[config.mk]
export PLATFORM = asap7
export DESIGN_NAME = mult8_rr_scheduler
export DESIGN_NICKNAME = d
export VERILOG_FILES = /design/src/rtl/mult8_rr_scheduler.sv
export SDC_FILE = /design/constraint.sdc
export NUM_CORES = 1
export LEC_CHECK = 0
export ABC_AREA = 0
export BUFFER_PORTS_ARGS = -buffer_cell BUFx2_ASAP7_75t_R
export CORE_MARGIN = 0.5
export CORE_UTILIZATION = 45
export CORNER = BC
export CTS_CLUSTER_SIZE = 30
export DETAILED_ROUTE_END_ITERATION = 8
export PLACE_DENSITY_LB_ADDON = 0.3
export SYNTH_ARGS = -nofsm -noshare
export SYNTH_HDL_FRONTEND = slang
export SYNTH_SLANG_ARGS = --single-unit
[constraint.sdc]
# times in ps, capacitances in fF
create_clock -name clk -period 490 [get_ports clk]
set_input_delay 49 -clock clk [delete_from_list [all_inputs] [get_ports clk]]
set_output_delay 49 -clock clk [all_outputs]
set_load 2 [all_outputs]
[src/rtl/mult8_rr_scheduler.sv]
// Round-robin scheduler that time-shares one external registered
// 8x8 multiplier among N requesters and returns tagged products in order.
//
// Ports:
//   clk, rst          clock; synchronous active-low reset
//   req/a_in/b_in     per-requester request and packed operands
//   gnt               one-hot combinational grant (request consumed)
//   mul_start/a/b     strobe and operands to the shared multiplier
//   mul_result        product from the multiplier, LAT cycles after start
//   resp_*            result FIFO head with valid/ready handshake
//   busy              work in flight or results still buffered
module mult8_rr_scheduler #(
    parameter int N          = 4,
    parameter int LAT        = 1,
    parameter int FIFO_DEPTH = 4,
    localparam int IDW       = (N > 1) ? $clog2(N) : 1
) (
    input  logic           clk,
    input  logic           rst,
    input  logic [N-1:0]   req,
    input  logic [N*8-1:0] a_in,
    input  logic [N*8-1:0] b_in,
    output logic [N-1:0]   gnt,
    output logic           mul_start,
    output logic [7:0]     mul_a,
    output logic [7:0]     mul_b,
    input  logic [15:0]    mul_result,
    output logic           resp_valid,
    input  logic           resp_ready,
    output logic [15:0]    resp_data,
    output logic [IDW-1:0] resp_id,
    output logic           busy
);

    localparam int AW = $clog2(FIFO_DEPTH);
    localparam int CW = AW + 1;
    localparam logic [CW:0] DEPTH_C = (CW+1)'(FIFO_DEPTH);

    logic [IDW-1:0] ptr;
    logic [IDW-1:0] win;
    logic           found;
    logic           issue_ok;
    logic           grant;

    logic [LAT-1:0] pv;
    logic [IDW-1:0] pid [LAT];

    logic [CW-1:0]  cnt;
    logic [CW-1:0]  inflight;
    logic [CW:0]    used;

    logic [AW-1:0]  wp;
    logic [AW-1:0]  rp;
    logic [15:0]    fd [FIFO_DEPTH];
    logic [IDW-1:0] fi [FIFO_DEPTH];
    logic           push;
    logic           pop;

    always_comb begin
        inflight = '0;
        for (int k = 0; k < LAT; k++) begin
            inflight = inflight + CW'(pv[k]);
        end
    end

    // Credits come from registered state only, so a pop in this
    // cycle frees its slot one cycle later.
    assign used     = {1'b0, cnt} + {1'b0, inflight};
    assign issue_ok = (used < DEPTH_C);

    // First set request at or after the pointer, wrapping.
    always_comb begin
        found = 1'b0;
        win   = '0;
        for (int k = 0; k < N; k++) begin
            if (!found && req[(int'(ptr) + k) % N]) begin
                found = 1'b1;
                win   = IDW'((int'(ptr) + k) % N);
            end
        end
    end

    assign grant     = rst && issue_ok && found;
    assign mul_start = grant;

    always_comb begin
        gnt   = '0;
        mul_a = '0;
        mul_b = '0;
        if (grant) begin
            gnt[win] = 1'b1;
            mul_a    = a_in[8*int'(win) +: 8];
            mul_b    = b_in[8*int'(win) +: 8];
        end
    end

    always_ff @(posedge clk) begin
        if (!rst) begin
            ptr <= '0;
        end else if (grant) begin
            ptr <= (win == IDW'(N-1)) ? '0 : win + 1'b1;
        end
    end

    // ID pipeline mirrors the multiplier latency.
    always_ff @(posedge clk) begin
        if (!rst) begin
            pv <= '0;
            for (int k = 0; k < LAT; k++) begin
                pid[k] <= '0;
            end
        end else begin
            pv[0]  <= grant;
            pid[0] <= win;
            for (int k = 1; k < LAT; k++) begin
                pv[k]  <= pv[k-1];
                pid[k] <= pid[k-1];
            end
        end
    end

    assign push = pv[LAT-1];
    assign pop  = resp_valid && resp_ready;

    // The credit rule guarantees a free slot for every push.
    always_ff @(posedge clk) begin
        if (!rst) begin
            wp  <= '0;
            rp  <= '0;
            cnt <= '0;
            for (int k = 0; k < FIFO_DEPTH; k++) begin
                fd[k] <= '0;
                fi[k] <= '0;
            end
        end else begin
            if (push) begin
                fd[wp] <= mul_result;
                fi[wp] <= pid[LAT-1];
                wp     <= wp + 1'b1;
            end
            if (pop) begin
                rp <= rp + 1'b1;
            end
            cnt <= cnt + CW'(push) - CW'(pop);
        end
    end

    assign resp_valid = (cnt != '0);
    assign resp_data  = fd[rp];
    assign resp_id    = fi[rp];
    assign busy       = (inflight != '0) || (cnt != '0);

endmodule

==> results of run 1 <==
-- per-layer routing --
layer	track usage [%]	wire length, um
M4	3.79	146
M6	0	0
M7	0	0
M2	21.8	544
M5	3.09	60
M3	20.3	709
-- state kept, by name, indices dropped and copies added, names as in the netlist, named ones only --
register / count
rp: 2
ptr: 2
push: 1
wp: 2
fd: 64
pid: 2
cnt: 3
fi: 8
-- path summary, 6_finish.rpt --
kind                   startpoint  slack [ps]  cells past startpoint                       to
max           ptr[1]$_SDFFE_PN0P_          90                      5                   gnt[0]
min                mul_result[14]          14                      2  fd[1][14]$_SDFFCE_PN0P_
max reg2reg   ptr[1]$_SDFFE_PN0P_         193                      4      ptr[0]$_SDFFE_PN0P_
min reg2reg  pid[0][1]$_SDFF_PN0_          33                      1   fi[2][1]$_SDFFCE_PN0P_
-- through the flow --
| stage | power, mW | cells |
|---|---|---|
| 3_5_place_dp | 0.744 | 747 |
| 3_3_place_gp | 0.739 | 747 |
| 2_1_floorplan | 0.678 | 576 |
| 6_report | 0.917 | 763 |
| 5_1_grt | 0.944 | 763 |
| 4_1_cts | 0.919 | 763 |
-- placed cells by master, fill, tap and decap left out, types with 3 or more instances in the layout --
master,count
AND3x1,63
OR3x1,7
OA211x2,52
OAI21x1,6
NAND2x1,23
INVx1,83
DFFHQNx1,85
BUFx4,9
NOR2x1,20
AO22x2,17
AND2x2,11
XNOR2x2,3
BUFx2,128
AO22x1,18
AO21x1,123
-- power by group through the flow --
stage	Sequential [mW]	Clock, mW	Combinational [mW]
finish	0.370	0.183	0.364
global route	0.372	0.192	0.380
CTS	0.370	0.184	0.365
detailed placement	0.381	0	0.364
global placement	0.380	0	0.360
floorplan	0.356	0	0.321
-- cell families after synthesis --
kind of cell | count (synthesis) | synth area share, %
DFF | 86 | 36.7
adders and majority gates | 1 | 0.299
buffers and inverters | 131 | 10.8
AOI/OAI and AO/OA | 221 | 33.6
xor gates and xnor gates | 6 | 1.43
and+or+nand+nor | 131 | 17.2
-- area by class of cell --
class	instances	area, um^2	area share [%]
Timing Repair Buffer	127	9.26	11.8
Clock inverter	3	0.277	0.353
Inverter	85	3.75	4.77
Tap cell	90	2.62	3.34
Multi-Input combinational cell	359	35.9	45.7
Sequential cell	86	25.1	31.9
Clock buffer	13	1.66	2.12
-- worst register-to-register path, stage by stage (launching register included) --
cell	delay, ps
DFFHQNx1	52
AO21x1	73
OAI21x1	107
INVx1	35
OA211x2	31
==> results.tsv, run 1 <==
metric	value	unit
status	finished, final reports clean	
layout-drive-gt1-share	35.4	%
slowest_stage	OAI21x1	
slew_violations	0	
path_buf_inv	2	
dp_hpwl	973	um
synth_area_leaders	DFFHQNx1 (37%), AO21x1 (16%), OA211x2 (8.9%)	
cts_root_buf	BUFx4	
rows	45	
critical-path-max-stage-delay	104	ps
drc	0	
core-area	149	um^2
synth_seq_area_share	36.7	%
nFillCells	776	
die_y	13.3	um
yosysMostFrequentCell	AO21x1	
place.gp.congestion	0.555	
grt_max_degree	73	
yosys.area.top_type	DFFHQNx1	
wl	1460	um
avgSynthCellArea	0.119	um^2
worst_pin_slew	245	ps
die_area	178	um^2
cts_tree	done	
cts-htree-levels	3	
syn_nets	664	
power.share.clock	19.9	%
p_int	0.602	mW
swShare	34.3	%
finalCritPeriodShare	81.6	%
power_leakage	48.7	nW
yosysTopAreaCellShare	36.7	%
syn-cell-area	68.4	um^2
seqPwrFrac	40.3	%
start_util	45.9	%
numClockSinks	86	
overflow	0	
ys_seq_elements	86	
viasPerCell	7.12	
hold_slack	14.3	ps
end_kind	output pin	
synth_cells	576	
synth-async-reset-ratio	0	%
finalSetupViolations	0	
syn_to_final_growth	15.0	%
p_comb_share	39.8	%
timing.slew.headroom	23.3	%
powerDensity	11700	mW/mm^2
detail-route-antenna-nets	0	
clock_latency	48	ps
grt_use_total	10.1	%
grt_pass1_vias	5341	
maxCapViolCount	0	
ys.flop_type	DFFHQNx1	
dp_slack	127	ps
p_switching	0.315	mW
post_cts_resized	0	
setup_tns	0	ps
synth_top_cells_by_count	AO21x1 (123), DFFHQNx1 (86), INVx1 (83)	
critPathTopFamily	compound AO/OA/AOI/OAI gates	
vias	5436	
hp-class	in2reg	
io_buffer_count	127	
worstSetupPathType	reg2out	
clk_path_buf_depth	2	
fp.dieW	13.3	um
ios	128	
critPathArrivalTime	351	ps
path_cells	AO21x1, OAI21x1, INVx1, AND3x1, BUFx2	
n_antenna_cell	0	
worstPathMaxFanout	37	
yosysUniqueCellTypes	29	
grt_setup_unrepaired	no	
startpoint_type	flop	
clk_pin_slew	20	ps
period_needed	400	ps
hold_buffers	0	
max_freq	2500	MHz
fin_ws	90.2	ps
vdd_drop_max	2890	uV
final_util	52.8	%
fin_skew	3.06	ps
numCtsBuffers	9	
fin_nets	756	
dr.pass1.iters	4	
grt_pass1_wl	2320	um
worstPathRequired	441	ps
yosys_warnings	1	
drt_iter0_drc	147	
cts.repair_timing.setup_buffer_count	0	
wire_per_inst	1.91	um
hold_viol	0	
place_area	76.6	um^2
fin_area	78.6	um^2
Power figures use the tool's default switching activity.
==> inputs of run 2 (changes only) <==
- clock period: 490 -> 390 ps (I/O delays scaled with it)
==> run 2 against run 1 <==
Sequential cell count unchanged. Power increased by 28%. Utilization increased by 0.45 points. Clock power increased by 35%. Register-to-register slack got worse by 38 ps. Hold slack got worse by 8.4 ps. Non-clock buffer count increased by 6. Combinational power increased by 32%. Largest power group is now combinational cells. Critical path type unchanged. Cell count increased by 0.66%. Highest routed layer unchanged. Setup slack got worse by 43 ps. Critical path depth increased by 1.
==> results.tsv, run 2 (same netlist as run 1, synthesis figures left out) <==
metric	value	unit	change
status	finished, final reports clean		unchanged
dp_slack	94.0	ps	was 127 ps
wl_m4	150	um	was 146 um
final_common_cell	BUFx2		unchanged
fp.dieW	13.3	um	unchanged
worstPathRequired	351	ps	was 441 ps
placed_cells	753		was 747
hold_buffers	0		unchanged
reg2reg_slack	155	ps	was 193 ps
clock_latency	47	ps	was 48 ps
wirelength_m2	556	um	was 544 um
post_cts_resized	0		unchanged
vdd_drop_max	3210	uV	was 2890 uV
die_y	13.3	um	unchanged
maxCapViolCount	0		unchanged
detail-route-antenna-nets	0		unchanged
worst_pin_slew	121	ps	was 245 ps
power_leakage	49.6	nW	was 48.7 nW
routed-wl-m3	707	um	was 709 um
grt_pass1_wl	2370	um	was 2320 um
finalCritPeriodShare	87.8	%	
grt_use_total	10.2	%	was 10.1%
grt_setup_unrepaired	no		unchanged
fin_skew	2.41	ps	was 3.06 ps
drc	0		unchanged
layout-drive-gt1-share	35.8	%	was 35.4%
hold_viol	0		unchanged
period_needed	343	ps	
place.gp.congestion	0.541		was 0.555
die_area	178	um^2	unchanged
endpoint	mul_a[4]		was gnt[0]
timing.slew.headroom	62.0	%	was 23.3%
syn_to_final_growth	15.9	%	was 15.0%
setup_tns	0	ps	unchanged
most-common-layout-cells	BUFx2 (128), AO21x1 (123), DFFHQNx1 (85)		unchanged
fin_ws	47.5	ps	was 90.2 ps
rows	45		unchanged
cts_root_buf	BUFx4		unchanged
worstReg2RegEnd	cnt[2]$_SDFF_PN0_		was ptr[0]$_SDFFE_PN0P_
end_kind	output pin		unchanged
ios	128		unchanged
worstSetupPathType	reg2out		unchanged
reg2reg_from	cnt[1]$_SDFF_PN0_		was ptr[1]$_SDFFE_PN0P_
core-area	149	um^2	unchanged
start_util	45.9	%	unchanged
fin_nets	762		was 756
place_area	77.2	um^2	was 76.6 um^2
finalSetupViolations	0		unchanged
fin_area	79.2	um^2	was 78.6 um^2
r2r_cells	8		was 4
final_util	53.2	%	was 52.8%
io_buffer_count	127		unchanged
n_antenna_cell	0		unchanged
clk_path_buf_depth	2		unchanged
overflow	0		unchanged
top_regs	fd (64), fi (8), cnt (3)		unchanged
wire_per_inst	1.92	um	was 1.91 um
critPathArrivalTime	304	ps	was 351 ps
numCtsBuffers	9		unchanged
clk_pin_slew	19	ps	was 20 ps
final_cells	768		was 763
dp_hpwl	1010	um	was 973 um
largest_register_ffs	64		unchanged
cts.repair_timing.setup_buffer_count	0		unchanged
hold_slack	5.98	ps	was 14.3 ps
vias	5535		was 5,436
powerDensity	14800	mW/mm^2	was 11,700 mW/mm^2
p_total	1.17	mW	was 0.917 mW
hp-class	in2reg		unchanged
cts-htree-levels	3		unchanged
numClockSinks	86		unchanged
drt_iter0_drc	122		was 147
worstPathMaxFanout	33		was 37
top_register	fd		unchanged
dr.pass1.iters	5		was 4
grt_pass1_vias	5235		was 5,341
max_freq	2920	MHz	
cts_tree	done		unchanged
viasPerCell	7.21		was 7.12
nFillCells	777		was 776
startpoint_type	flop		unchanged
slew_violations	0		unchanged
grt_max_degree	35		was 73
min_path_cells	2		unchanged
wl	1470	um	was 1460 um
critPathLaunch	ptr[0]$_SDFFE_PN0P_		was ptr[1]$_SDFFE_PN0P_
==> run 2: cell types whose count changed in the layout (fill, tap and decap cells not counted) <==
cell	delta
BUFx12	+2
BUFx3	+6
BUFx4f	-1
INVx5	-2
==> run 2: where the power goes <==
part	total, mW	internal, mW	switching (mW)
clock	0.247	0.134	0.112
sequential	0.445	0.405	0.0400
combinational	0.479	0.241	0.238
==> run 2: cell type report <==
type	count	area, um^2	area share [%]
Multi-Input combinational cell	359	35.9	45.3
Sequential cell	86	25.1	31.7
Timing Repair Buffer	133	9.78	12.3
Inverter	85	3.75	4.73
Tap cell	90	2.62	3.31
Clock buffer	14	2.01	2.54
Clock inverter	1	0.0729	0.0920
==> run 2: routing by layer <==
layer  up-vias  track usage, %  part of all wire (%)
M1        2177               -                     -
M2        2906            23.4                    38
M3         375            20.0                    48
M4          77            2.92                    10
M5           0            3.56                   4.0
M6           0               0                     0
M7           -               0                     0
==> run 2: worst min-delay path by stage <==
stage | from | endpoint | slack (ps)
2_1_floorplan | pid[0][0]$_SDFF_PN0_ | fi[2][0]$_SDFFCE_PN0P_ | 34
3_5_place_dp | pid[0][0]$_SDFF_PN0_ | fi[2][0]$_SDFFCE_PN0P_ | 35
3_3_place_gp | pid[0][0]$_SDFF_PN0_ | fi[2][0]$_SDFFCE_PN0P_ | 35
5_1_grt | mul_result[2] | fd[0][2]$_SDFFCE_PN0P_ | 4
6_report | mul_result[7] | fd[2][7]$_SDFFCE_PN0P_ | 6
4_1_cts | mul_result[3] | fd[1][3]$_SDFFCE_PN0P_ | 4
==> run 2: worst max-delay path, cell delays in order, from the launching register on <==
cell and delay, ps:
DFFHQNx1 51, AO221x2 58, OAI21x1 50, BUFx3 39
AO21x1 20, AO22x2 18, BUFx2 15
